### config.mk
export PLATFORM = asap7
export DESIGN_NAME = mod_counter_flat
export DESIGN_NICKNAME = d
export VERILOG_FILES = /design/src/rtl/mod_counter_if.sv /design/src/rtl/mod_counter.sv /design/src/flat_wrapper.sv
export SDC_FILE = /design/constraint.sdc
export NUM_CORES = 1
export LEC_CHECK = 0
export ABC_CLOCK_PERIOD_IN_PS = 1203
export BUFFER_PORTS_ARGS = -buffer_cell BUFx4_ASAP7_75t_R
export CORE_ASPECT_RATIO = 0.5
export CORE_MARGIN = 1
export CORE_UTILIZATION = 35
export CORNER = BC
export DETAILED_ROUTE_END_ITERATION = 10
export PLACE_DENSITY = 0.53
export SYNTH_ARGS = -nofsm -noshare
export SYNTH_HDL_FRONTEND = slang
export SYNTH_SLANG_ARGS = --single-unit
### constraint.sdc
# times in ps, capacitances in fF
create_clock -name clk -period 1203 [get_ports clk]
set_input_delay 120.3 -clock clk [delete_from_list [all_inputs] [get_ports clk]]
set_output_delay 120.3 -clock clk [all_outputs]
set_load 0.5 [all_outputs]
### src/rtl/mod_counter_if.sv
// Control/status bundle for mod_counter. Defining COUNTER_MATCH_EN adds the
// match_val/match compare pair.
interface mod_counter_if #(
    parameter int WIDTH  = 8,
    parameter int STEP_W = 4
);
    logic              start;
    logic              stop;
    logic              enable;
    logic              up_down;
    logic [1:0]        mode;
    logic [STEP_W-1:0] step;
    logic [WIDTH-1:0]  limit;
    logic              load_en;
    logic [WIDTH-1:0]  load_val;
    logic [WIDTH-1:0]  count;
    logic              busy;
    logic              done;
    logic              tc;
`ifdef COUNTER_MATCH_EN
    logic [WIDTH-1:0]  match_val;
    logic              match;

    modport master (
        output start, stop, enable, up_down, mode, step, limit, load_en, load_val, match_val,
        input  count, busy, done, tc, match
    );
    modport slave (
        input  start, stop, enable, up_down, mode, step, limit, load_en, load_val, match_val,
        output count, busy, done, tc, match
    );
`else
    modport master (
        output start, stop, enable, up_down, mode, step, limit, load_en, load_val,
        input  count, busy, done, tc
    );
    modport slave (
        input  start, stop, enable, up_down, mode, step, limit, load_en, load_val,
        output count, busy, done, tc
    );
`endif
endinterface

### src/rtl/mod_counter.sv
// Up/down modulus counter with wrap/saturate/one-shot modes and a run/stop FSM.
// Optional COUNTER_MATCH_EN adds a registered count == match_val flag.
//
//   state  | meaning
//   -------+----------------------------------------------------------
//   S_IDLE | stopped, count frozen; start -> S_RUN
//   S_RUN  | counting while enable is high
//   S_DONE | one-shot reached its bound, count frozen; start -> S_RUN
module mod_counter #(
    parameter int WIDTH  = 8,
    parameter int STEP_W = 4
) (
    input  logic          clk,
    input  logic          reset,
    mod_counter_if.slave  bus
);

    typedef enum logic [1:0] {
        S_IDLE = 2'd0,
        S_RUN  = 2'd1,
        S_DONE = 2'd2
    } state_t;

    state_t           state_q, state_d;
    logic [WIDTH-1:0] count_q, count_d;
    logic             tc_q, tc_d;
    logic             busy_q, done_q;

    logic [WIDTH:0]   cnt_x, lim_x, stp_x, bound_x;
    logic [WIDTH:0]   raw_up, raw_dn, up_wrap, dn_wrap;
    logic             over_up, under_dn;
    logic             is_sat, is_os;
    logic [WIDTH-1:0] load_clamped;

    // Everything is evaluated one bit wider so overflow and borrow are visible.
    assign cnt_x    = {1'b0, count_q};
    assign lim_x    = {1'b0, bus.limit};
    assign stp_x    = (WIDTH+1)'(bus.step);
    assign bound_x  = lim_x + 1'b1;
    assign raw_up   = cnt_x + stp_x;
    assign raw_dn   = cnt_x - stp_x;
    assign up_wrap  = raw_up - bound_x;
    assign dn_wrap  = cnt_x + bound_x - stp_x;
    assign over_up  = raw_up > lim_x;
    assign under_dn = stp_x > cnt_x;

    assign is_sat = (bus.mode == 2'd1);
    assign is_os  = (bus.mode == 2'd2);

    assign load_clamped = (bus.load_val > bus.limit) ? bus.limit : bus.load_val;

    always_comb begin
        state_d = state_q;
        count_d = count_q;
        tc_d    = 1'b0;
        if (bus.stop) begin
            state_d = S_IDLE;
        end else if (bus.load_en) begin
            count_d = load_clamped;
            if (bus.start) state_d = S_RUN;
        end else if (bus.start) begin
            state_d = S_RUN;
        end else if (state_q == S_RUN && bus.enable && bus.step != '0) begin
            if (bus.up_down) begin
                if (over_up) begin
                    tc_d = 1'b1;
                    if (is_sat) begin
                        count_d = bus.limit;
                    end else if (is_os) begin
                        count_d = bus.limit;
                        state_d = S_DONE;
                    end else begin
                        count_d = up_wrap[WIDTH-1:0];
                    end
                end else begin
                    count_d = raw_up[WIDTH-1:0];
                    if (is_os && raw_up == lim_x) begin
                        tc_d    = 1'b1;
                        state_d = S_DONE;
                    end
                end
            end else begin
                if (under_dn) begin
                    tc_d = 1'b1;
                    if (is_sat) begin
                        count_d = '0;
                    end else if (is_os) begin
                        count_d = '0;
                        state_d = S_DONE;
                    end else begin
                        count_d = dn_wrap[WIDTH-1:0];
                    end
                end else begin
                    count_d = raw_dn[WIDTH-1:0];
                    if (is_os && raw_dn == '0) begin
                        tc_d    = 1'b1;
                        state_d = S_DONE;
                    end
                end
            end
        end
    end

    always_ff @(posedge clk or posedge reset) begin
        if (reset) begin
            state_q <= S_IDLE;
            count_q <= '0;
            tc_q    <= 1'b0;
            busy_q  <= 1'b0;
            done_q  <= 1'b0;
        end else begin
            state_q <= state_d;
            count_q <= count_d;
            tc_q    <= tc_d;
            busy_q  <= (state_d == S_RUN);
            done_q  <= (state_d == S_DONE);
        end
    end

    assign bus.count = count_q;
    assign bus.busy  = busy_q;
    assign bus.done  = done_q;
    assign bus.tc    = tc_q;

`ifdef COUNTER_MATCH_EN
    logic match_q;

    always_ff @(posedge clk or posedge reset) begin
        if (reset) match_q <= 1'b0;
        else       match_q <= (count_d == bus.match_val);
    end

    assign bus.match = match_q;
`endif

endmodule

### src/flat_wrapper.sv
// flat-port wrapper written by rule: the top's interface ports become plain ports
module mod_counter_flat 
#(
    parameter int WIDTH  = 8,
    parameter int STEP_W = 4
)
  (clk, reset, bus_start, bus_stop, bus_enable, bus_up_down, bus_mode, bus_step, bus_limit, bus_load_en, bus_load_val, bus_count, bus_busy, bus_done, bus_tc);
  mod_counter_if #(.WIDTH(WIDTH), .STEP_W(STEP_W)) bus_i ();
  input  logic clk;
  input  logic reset;
  input wire logic [$bits(bus_i.start)-1:0] bus_start;
  input wire logic [$bits(bus_i.stop)-1:0] bus_stop;
  input wire logic [$bits(bus_i.enable)-1:0] bus_enable;
  input wire logic [$bits(bus_i.up_down)-1:0] bus_up_down;
  input wire logic [$bits(bus_i.mode)-1:0] bus_mode;
  input wire logic [$bits(bus_i.step)-1:0] bus_step;
  input wire logic [$bits(bus_i.limit)-1:0] bus_limit;
  input wire logic [$bits(bus_i.load_en)-1:0] bus_load_en;
  input wire logic [$bits(bus_i.load_val)-1:0] bus_load_val;
  output wire logic [$bits(bus_i.count)-1:0] bus_count;
  output wire logic [$bits(bus_i.busy)-1:0] bus_busy;
  output wire logic [$bits(bus_i.done)-1:0] bus_done;
  output wire logic [$bits(bus_i.tc)-1:0] bus_tc;
  assign bus_i.start = bus_start;
  assign bus_i.stop = bus_stop;
  assign bus_i.enable = bus_enable;
  assign bus_i.up_down = bus_up_down;
  assign bus_i.mode = bus_mode;
  assign bus_i.step = bus_step;
  assign bus_i.limit = bus_limit;
  assign bus_i.load_en = bus_load_en;
  assign bus_i.load_val = bus_load_val;
  assign bus_count = bus_i.count;
  assign bus_busy = bus_i.busy;
  assign bus_done = bus_i.done;
  assign bus_tc = bus_i.tc;
  mod_counter #(.WIDTH(WIDTH), .STEP_W(STEP_W)) u_core (.clk(clk), .reset(reset), .bus(bus_i));
endmodule
-- Yosys cells after proc, flatten, opt, wreduce, memory -nomap -nowiden
Cells that the tools add are included.
- add/sub/neg operators: 6
- magnitude comparators: 3
- equality and inequality tests: 7
- muxes and demuxes: 32
- bitwise operators: 1
- reductions and logical operators: 8
- operators by type and width (kind ; count):
    8-bit 2-to-1 mux ; 11
    2-bit 2-to-1 mux ; 12
    8-bit by 4-bit adder with 9-bit output ; 1
    9-bit by 8-bit equality test with 1-bit output ; 1
    9-bit by 8-bit greater-than comparator with 1-bit output ; 1
    9-bit zero test ; 1
    1-bit 2-to-1 mux ; 9
    8-bit by 4-bit subtractor with 9-bit output ; 1
    8-bit by 1-bit adder with 8-bit output (second input constant) ; 1
    8-bit adder ; 1
    4-bit by 8-bit greater-than comparator with 1-bit output ; 1
    8-bit greater-than comparator ; 1
    8-bit by 4-bit subtractor with 8-bit output ; 1
    8-bit subtractor ; 1
    2-bit by 1-bit equality test with 1-bit output (second input constant) ; 3
    2-bit equality test (second input constant) ; 2
    1-bit logical AND ; 4
    4-bit nonzero test ; 1
    3-bit AND reduction ; 1
    2-bit by 1-bit != test with 1-bit output (second input constant) ; 1
    2-bit nonzero test ; 1
    1-bit NOT ; 1
- flip-flop bits (word level): 13
- input bits: 29
- output and inout bits: 11
- word-level logic and storage cells: 62

-- Logic depth before layout (Yosys ltp)
Gate-level depths: netlist of the first run.
- depth in word-level cells: 11
- mapped depth: 16
- gate-level depth less buffers: 15

-- Least setup slack after synthesis of the first run
OpenSTA, ideal clock, no wires.
- path type: input port to flip-flop
- start point: input bus_step[0]
- end point: register u_core.count_q[1] (netlist: u_core.bus.count[1])
- setup time: 14.9 ps
- data arrival time: 461.8 ps
- required time: 1188.1 ps
- path slack: 726.3 ps
- stages: 15
- buffers on the path: 1
- cell sequence: AND2x2 > FAx1 > INVx2 > FAx1 > XOR2x2 > NAND2x1 > OA21x2 > MAJx2 > MAJx2 > NOR3x1 > OAI21x1 > BUFx3 > NAND2x1 > OA211x2 > OA222x2
- longest elaborated chain between the ends: 9
- elaborated cells between the ends (all ways): 20
- classes of those cells: add/sub (4); order compare (2); mux (10); reduce/logical (4)
- ends and longest elaborated chain (item ; RTL line ; text):
    start: declaration ; flat_wrapper.sv:16 ; input wire logic [$bits(bus_i.step)-1:0] bus_step;
    8-bit by 4-bit adder with 9-bit output ; mod_counter.sv:40 ; assign raw_up = cnt_x + stp_x;
    8-bit subtractor ; mod_counter.sv:42 ; assign up_wrap = raw_up - bound_x;
    8-bit 2-to-1 mux ; mod_counter.sv:69 ; end else if (is_os) begin
    8-bit 2-to-1 mux ; mod_counter.sv:67 ; if (is_sat) begin
    8-bit 2-to-1 mux ; mod_counter.sv:65 ; if (over_up) begin
    8-bit 2-to-1 mux ; mod_counter.sv:64 ; if (bus.up_down) begin
    8-bit 2-to-1 mux ; mod_counter.sv:63 ; end else if (state_q == S_RUN && bus.enable && bus.step != '0) begin
    8-bit 2-to-1 mux ; mod_counter.sv:61 ; end else if (bus.start) begin
    8-bit 2-to-1 mux ; mod_counter.sv:58 ; end else if (bus.load_en) begin
    end signal: assignment ; mod_counter.sv:113 ; count_q <= count_d;
    end: declaration ; mod_counter.sv:25 ; logic [WIDTH-1:0] count_q, count_d;
Parallel ways exist; a longest one is shown, timed or not. The select of a mux whose other input is x is not followed.
A chain may end at the register's enable or synchronous reset.

-- Final worst setup path of the first run
Same ends and word-level chain as after synthesis.

==> results of run 1 <==
## synthesized netlist by cell type, drive strengths merged, types with 2 or more instances
master,number,share of area (%)
INV,44,4.8
AO21,38,7.8
XNOR2,36,13
AND2,26,5.3
NAND2,21,4.3
BUF,19,3.5
AND3,18,3.7
NOR2,14,2.9
OA21,14,3.3
DFFASRHQN,13,11
OA211,13,3.5
FA,12,5.7
MAJ,11,3.4
AO221,10,3.5
OR2,10,2.0
XOR2,10,3.7
OR4,8,1.9
AND4,7,1.7
AOI211,6,2.4
OA222,5,2.0
OAI21,5,1.4
OR3,4,0.82
AO211,3,1.6
AOI22,3,1.0
AO22,2,0.61
AO32,2,0.54
AOI21,2,0.54
NOR3,2,0.75
OA22,2,0.68
## final timing paths
path,from,to,slack (ps),cells past startpoint
min in group asynchronous,reset,u_core.bus.count[0],105,2
worst max-delay path,bus_step[0],u_core.bus.count[1],719,15
worst min register to register,u_core.state_q[1],u_core.state_q[1],45,1
max in group asynchronous,reset,u_core.state_q[0],1083,2
worst min-delay path,u_core.state_q[1],u_core.state_q[1],45,1
worst max register to register,u_core.bus.count[1],u_core.bus.count[6],754,13
## cell usage in the layout (no fill, tap or decap), types with 3 or more instances in the layout
cell,count
XNOR2x2,35
MAJx2,11
AND3x1,18
AOI22x1,3
BUFx4,42
AOI211x1,6
FAx1,12
OAI21x1,5
NOR2x1,14
TIEHIx1,13
DFFASRHQNx1,13
OA222x2,5
NAND2x1,21
XOR2x2,10
INVx1,41
OA211x2,13
OR2x2,10
AND4x1,6
AND2x2,26
OR3x1,4
OR4x1,7
AO21x1,36
AO211x2,3
OA21x2,14
AO221x1,8
## metal layers
layer | GRT usage, % | wire (µm) | share of wire (%) | vias up
M4 | 1.55 | 112 | 9.9 | 29
M3 | 14.5 | 502 | 44 | 217
M7 | 0 | 0 | 0 | -
M2 | 20.4 | 481 | 43 | 1991
M5 | 1.76 | 34 | 3.0 | 0
M1 | - | - | - | 1313
M6 | 0 | 0 | 0 | 0
## cell type report
type	count	area [µm²]
flip-flops and latches	13	4.93
multi-input cells	288	34.4
fillers	613	70.0
inverters	44	2.06
repair buffers	39	3.98
clock buffers	4	0.379
tie cells	13	0.569
well taps	56	1.63
## worst max-delay path: stages
cell     delay (ps)
BUFx4            18
AND2x2           16
FAx1             22
INVx2            16
FAx1             94
XOR2x2           43
NAND2x1           8
OA21x2           18
MAJx2            20
MAJx2            21
NOR3x1           16
OAI21x1          30
NAND2x1          14
OA211x2          23
OA222x2          25
## power breakdown
group / switching, mW / total [mW] / leakage, nW / internal [mW]
combinational: 0.0724 / 0.158 / 29.1 / 0.0856
sequential: 0.00649 / 0.0222 / 1.50 / 0.0158
clock: 0.00623 / 0.0133 / 0.272 / 0.00704
## flip-flops by register name (all words and copies together), names as in the netlist
name and cells:
u_core.bus.tc 1, u_core.bus.busy 1, u_core.bus.done 1, u_core.state_q 2
u_core.bus.count 8
## logic make-up after synthesis
family,synth area share (%)
simple gates,23.9
compound gates,30.0
buf+inv,8.26
xor+xnor,17.2
fa+ha+maj,9.07
flops,11.5
other cells,0.102
==> flow_summary.json, run 1 <==
{
  "worstPathMaxFanout": 11,
  "yosysUniqueCellTypes": 43,
  "root_buffer": "BUFx4",
  "grt_usage_pct": 7.85,
  "postCtsSetupBuffers": 0,
  "hold_path.class": "reg -> reg",
  "max-slew-margin-rel_pct": 62.0,
  "clk_latency_ps": 38,
  "final_cells": 457,
  "fin_area_um2": 47.9,
  "rsz0062_at_grt": "false",
  "grt_overflow": 0,
  "fp.dieW_um": 17.7,
  "synth_seq_area_share_pct": 11.5,
  "fin_ws_ps": 719,
  "routed_wl_um": 1130,
  "wire_per_inst_um": 2.47,
  "drive_above_1_share_pct": 45.6,
  "timing.setup.tns_ps": 0,
  "worstPathRequired_ps": 1226,
  "cts.repair.resized": 0,
  "row_count": 28,
  "synth_area_per_cell_um2": 0.118,
  "synth_flop_cell": "DFFASRHQNx1",
  "fin_crit_sh_pct": 40.3,
  "critical_path_class": "in -> reg",
  "die-height_um": 9.83,
  "netlist_instances": 365,
  "htreeDepth": 1,
  "cp_data_arrival_time_ps": 508,
  "cts_tree": "done",
  "finalSetupViolations": 0,
  "ir_drop_mv": 0.820,
  "setup.worst_path.start_class": "input pin",
  "routed-via-count": 3550,
  "grt_max_degree": 16,
  "fin_hold_ws_ps": 45.5,
  "p_leak_nw": 30.9,
  "area_growth_pct": 11.7,
  "cts_max_path_buffers": 2,
  "place_ws_ps": 682,
  "io_pins": 40,
  "grt_pass1_wl_um": 1710,
  "die-area_um2": 174,
  "clock-sinks": 13,
  "power_mw": 0.194,
  "cap_violations": 0,
  "fmax_ghz": 2.07,
  "fin_util_pct": 40.6,
  "placed_cell_area_um2": 47.6,
  "hpwl_um": 913,
  "finClkSkew_ps": 2.78,
  "status": "finished clean",
  "grt_pass1_vias": 3200,
  "ys_warn_count": 1,
  "drc_errors": 0,
  "clk_pin_slew_worst_paths_ps": 13,
  "synth_area_um2": 42.9,
  "end_kind": "flop",
  "ys_seq_elements": 13,
  "synth_async_sr_flop_share_pct": 100,
  "hold_buffers": 0,
  "finalHoldViolations": 0,
  "drtIter0Drc": 131,
  "start_util_pct": 36.4,
  "drv_slew": 0,
  "antenna_left": 0,
  "portBuffers": 39,
  "firstDrtPassIters": 4,
  "place_inst": 453,
  "coreArea_um2": 118,
  "nets": 443,
  "avgViaCountPerCell": 7.77,
  "min_period_ps": 484,
  "numCtsBuffers": 3,
  "power_density_nw_per_um2": 4040,
  "insertedDiodeCount": 0,
  "gp_congestion": 0.598,
  "worstMarginPinSlew_ps": 122
}
Power figures use the tool's default switching activity.
==> run 2, diff against run 1 <==
- ABC_CLOCK_PERIOD_IN_PS: 1203 -> 428
- PLACE_DENSITY: 0.53 -> 0.55
- clock period: 1203 -> 428 ps (I/O delays scaled with it)
==> run 2 against run 1 <==
Register-to-register slack lost 720 ps. Largest power group unchanged. Critical path type is now reg -> reg. Die area is the same. Highest routed layer unchanged. Clock power grew to 2.7 times the previous value.
==> flow_summary.json, run 2 (synthesis results as in run 1) <==
{
  "worstPathRequired_ps": 452,
  "place_inst": 464,
  "finalHoldViolations": 0,
  "drive_above_1_share_pct": 47.3,
  "fin_ws_ps": 37.5,
  "m2Wirelength_um": 481,
  "gp_congestion": 0.606,
  "hold_path.class": "in -> reg",
  "placed_cell_area_um2": 48.5,
  "cts_tree": "done",
  "die-height_um": 9.83,
  "r2r_end": "u_core.bus.count[3]",
  "final_common_cell": "BUFx4",
  "grt_pass1_wl_um": 1760,
  "htreeDepth": 1,
  "place_ws_ps": -8.40,
  "drv_slew": 0,
  "setup.worst_path.start_class": "flop",
  "end_kind": "flop",
  "critical_path_class": "reg -> reg",
  "routed-via-count": 3661,
  "numCtsBuffers": 3,
  "grt_pass1_vias": 3340,
  "worstPathMaxFanout": 11,
  "insertedDiodeCount": 0,
  "clock-sinks": 13,
  "status": "finished clean",
  "fin_util_pct": 41.6,
  "timing.setup.tns_ps": 0,
  "min_period_ps": 391,
  "fmax_ghz": 2.56,
  "root_buffer": "BUFx4",
  "clk_pin_slew_worst_paths_ps": 13,
  "cap_violations": 0,
  "clk_latency_ps": 37,
  "fin_crit_sh_pct": 91.2,
  "hold-path-endpoint": "u_core.state_q[0]",
  "fp.dieW_um": 17.7,
  "p_leak_nw": 31.8,
  "firstDrtPassIters": 3,
  "r2r_slack_ps": 37,
  "holdPathStages": 2,
  "wire_per_inst_um": 2.47,
  "top_layer": "M5",
  "hold_path.startpoint": "bus_stop",
  "final_cells": 470,
  "finalSetupViolations": 0,
  "finClkSkew_ps": 1.66,
  "cp_data_arrival_time_ps": 415,
  "cts_max_path_buffers": 2,
  "grt_usage_pct": 8.06,
  "power_density_nw_per_um2": 11400,
  "grt_overflow": 0,
  "routed_wl_um": 1160,
  "wl_m3_um": 521,
  "final_cell_mix": "BUFx4 (42), INVx1 (41), AO21x1 (36)",
  "grt_max_degree": 14,
  "row_count": 28,
  "antenna_left": 0,
  "die-area_um2": 174,
  "ir_drop_mv": 2.71,
  "max-slew-margin-rel_pct": 67.8,
  "avgViaCountPerCell": 7.79,
  "io_pins": 40,
  "r2r_start": "u_core.bus.count[0]",
  "dr_wl_m4_um": 125,
  "coreArea_um2": 118,
  "power_mw": 0.559,
  "largest_reg_flops": 8,
  "hpwl_um": 929,
  "portBuffers": 39,
  "fin_hold_ws_ps": 18.6,
  "area_growth_pct": 14.4,
  "cts.repair.resized": 0,
  "drc_errors": 0,
  "start_util_pct": 36.4,
  "reg2regPathDepth": 16,
  "worstMarginPinSlew_ps": 103,
  "drtIter0Drc": 103,
  "rsz0062_at_grt": "false",
  "fin_area_um2": 49.1,
  "nets": 456
}
[run 2: power breakdown]
| group | switching, mW | internal (mW) | total (mW) |
|---|---|---|---|
| Sequential | 0.0126 | 0.0443 | 0.0569 |
| Clock | 0.0162 | 0.0198 | 0.0360 |
| Combinational | 0.214 | 0.252 | 0.466 |
[run 2: how the worst max path moves through the flow]
stage / to / from / depth (start not counted)
after floorplan: u_core.bus.count[1] / u_core.bus.count[0] / 16
after global placement: u_core.bus.count[3] / bus_step[0] / 15
after detailed placement: u_core.bus.count[3] / bus_step[0] / 15
after CTS: u_core.bus.count[3] / u_core.bus.count[0] / 16
after global routing: u_core.bus.count[3] / u_core.bus.count[0] / 16
final: u_core.bus.count[3] / u_core.bus.count[0] / 16
[run 2: final cells by class]
cell class,count,area (µm²)
tie,13,0.569
clock buffer,4,0.379
tap,56,1.63
timing repair buffer,52,5.12
sequential,13,4.93
multi-input combinational,288,34.4
inverter,44,2.06
fill,616,68.9
[run 2: per-layer routing]
layer | GRT usage, % | vias to the layer above
M7 | 0 | -
M6 | 0 | 0
M5 | 1.57 | 0
M4 | 2.24 | 32
M3 | 14.8 | 252
M2 | 20.7 | 2036
M1 | - | 1341
[run 2: repair_timing]
action                                  CTS  global route
hold buffers                              0             0
endpoints found under the setup margin    5             0
setup buffers                             2             0
[run 2: critical path: stages, from the launching register on]
cell and delay, ps:
DFFASRHQNx1 43, INVx1 9, AND2x2 17, FAx1 25
INVx2 14, FAx1 41, BUFx3 24, XOR2x2 20
NAND2x1 11, OA21x2 17, MAJx2 17, MAJx2 18
NOR3x1 17, OAI21x1 36, AND2x2 24, OA21x2 15
OA222x2 24
==> run 3, diff against run 2 <==
- SETUP_SLACK_MARGIN: unset -> 40.0
==> run 3 against run 2 <==
Hold slack got worse by 0.24 ps. Sequential power about the same. Design area increased by 0.24%. First-iteration DRC count decreased by 6.8%. Die area unchanged. Combinational power increased by 2%. Critical endpoint is now u_core.bus.count[7].
==> flow_summary.json, run 3 (synthesis results as in run 1) <==
{
  "status": "finished clean",
  "routed_wl_um": 1190,
  "finalSetupViolations": 0,
  "nets": 456,
  "grt_overflow": 0,
  "worstMarginPinSlew_ps": 107,
  "clk_latency_ps": 37,
  "antenna_left": 0,
  "worstPathBufferInverterCount": 2,
  "rsz0062_at_grt": "false",
  "numCtsBuffers": 3,
  "critical_path_class": "reg -> reg",
  "grt_util_m2_pct": 21.9,
  "die-height_um": 9.83,
  "end_kind": "flop",
  "power_mw": 0.567,
  "routed-via-count": 3724,
  "drc_errors": 0,
  "max-slew-margin-rel_pct": 66.5,
  "pwr-share-seq_pct": 10.1,
  "power_switching_mw": 0.246,
  "grt_usage_pct": 8.23,
  "fp.dieW_um": 17.7,
  "p_leak_nw": 31.9,
  "finalHoldViolations": 0,
  "grt_pass1_vias": 3274,
  "htreeDepth": 1,
  "fin_area_um2": 49.2,
  "worstPathMaxFanout": 5,
  "gp_congestion": 0.608,
  "final_cell_mix": "BUFx4 (42), INVx1 (41), AO21x1 (36)",
  "cts_max_path_buffers": 2,
  "coreArea_um2": 118,
  "use_m3_pct": 14.8,
  "fin_ws_ps": 52.0,
  "hpwl_um": 939,
  "path_cells": "INVx1 -> AND2x2 -> FAx1 -> INVx2 -> FAx1 -> XNOR2x1 -> XNOR2x2 -> XNOR2x2 -> OR4x1 -> OR4x2 -> OA21x2 -> OA211x2 -> OR3x1 -> OA211x2",
  "hold_path.class": "in -> reg",
  "drtIter0Drc": 96,
  "clk_pin_slew_worst_paths_ps": 14,
  "power_density_nw_per_um2": 11500,
  "worstPathRequired_ps": 462,
  "die-area_um2": 174,
  "cp_data_arrival_time_ps": 410,
  "fmax_ghz": 2.66,
  "start_util_pct": 36.4,
  "grt_pass1_wl_um": 1790,
  "min_period_ps": 376,
  "finClkSkew_ps": 1.77,
  "cts_tree": "done",
  "worst_path_max_delay_cell": "DFFASRHQNx1",
  "cp_top_family": "simple AND/OR/NAND/NOR gates",
  "clock-sinks": 13,
  "cap_violations": 0,
  "row_count": 28,
  "setup.worst_path.start_class": "flop",
  "place_ws_ps": -13.2,
  "grt-busiest-layer": "M2",
  "avgViaCountPerCell": 7.92,
  "insertedDiodeCount": 0,
  "pwr-share-clk_pct": 6.4,
  "wire_per_inst_um": 2.53,
  "cts.repair.resized": 0,
  "fin_crit_sh_pct": 87.9,
  "firstDrtPassIters": 4,
  "placed_cell_area_um2": 48.2,
  "largest_reg_flops": 8,
  "switching_share_pct": 43.4,
  "drv_slew": 0,
  "portBuffers": 39,
  "drive_above_1_share_pct": 47.3,
  "root_buffer": "BUFx4",
  "area_growth_pct": 14.6,
  "grt_max_degree": 14,
  "p_int_mw": 0.321,
  "final_common_cell": "BUFx4",
  "io_pins": 40,
  "r2r_slack_ps": 52,
  "gr-usage-m4_pct": 1.85,
  "pwr-share-comb_pct": 83.5,
  "cpPeakStageDelay_ps": 47,
  "ir_drop_mv": 2.56
}
## run 3: cell types whose count changed in the layout (fill, tap and decap cells not counted)
| cell | change |
|---|---|
| AND2x4 | +1 |
| BUFx6f | +1 |
| BUFx3 | -1 |
| AND2x2 | -1 |
## run 3: per-layer routing
| metal | share of wire (%) | vias to the layer above | wire length [µm] |
|---|---|---|---|
| M3 | 44 | 274 | 523 |
| M4 | 11 | 30 | 136 |
| M2 | 42 | 2081 | 498 |
| M5 | 2.5 | 0 | 30 |
| M7 | 0 | - | 0 |
| M1 | - | 1339 | - |
| M6 | 0 | 0 | 0 |
## run 3: power by group through the flow
stage,logic [mW],registers (mW),clock network (mW)
after detailed placement,0.457,0.0578,0
after CTS,0.463,0.0569,0.0376
after global placement,0.455,0.0576,0
after floorplan,0.403,0.0508,0
final,0.473,0.0572,0.0365
after global routing,0.489,0.0578,0.0384
## run 3: area by class of cell
cell class / count / area [µm²]
sequential: 13 / 4.93
fill: 629 / 68.8
tie: 13 / 0.569
tap: 56 / 1.63
multi-input combinational: 288 / 34.5
inverter: 44 / 2.06
timing repair buffer: 52 / 5.18
clock buffer: 4 / 0.379
## run 3: per-stage QoR
stage / util, % / instances / hold slack, ps / TNS [ps]
detailed placement: 40.9 / 460 / 44.5 / -61.8
global route: 41.7 / 470 / 18.3 / 0
floorplan: - / 377 / 38.5 / 0
global placement: 40.9 / 460 / 43.5 / -27.0
CTS: 41.3 / 466 / 17.9 / 0
finish: 41.7 / 470 / 18.4 / 0
## run 3: worst paths after layout
path | start | end | cells past startpoint
min in group asynchronous | reset | u_core.bus.count[6] | 2
worst max register to register | u_core.bus.count[0] | u_core.bus.count[7] | 14
worst max-delay path | u_core.bus.count[0] | u_core.bus.count[7] | 14
max in group asynchronous | reset | u_core.state_q[1] | 2
worst min register to register | u_core.state_q[1] | u_core.state_q[1] | 1
worst min-delay path | bus_stop | u_core.state_q[0] | 2
## run 3: what timing repair did
action	CTS	global route
pin swaps	1	6
setup buffers	2	4
endpoints found under the setup margin	11	6
hold buffers	0	0
## run 3: worst reg2reg max path: stages, from the launching register on
cell and delay [ps]:
DFFASRHQNx1 47, INVx1 11, AND2x2 17, FAx1 22
INVx2 13, FAx1 24, XNOR2x1 20, XNOR2x2 30
XNOR2x2 28, OR4x1 26, OR4x2 38, OA21x2 23
OA211x2 29, OR3x1 20, OA211x2 25
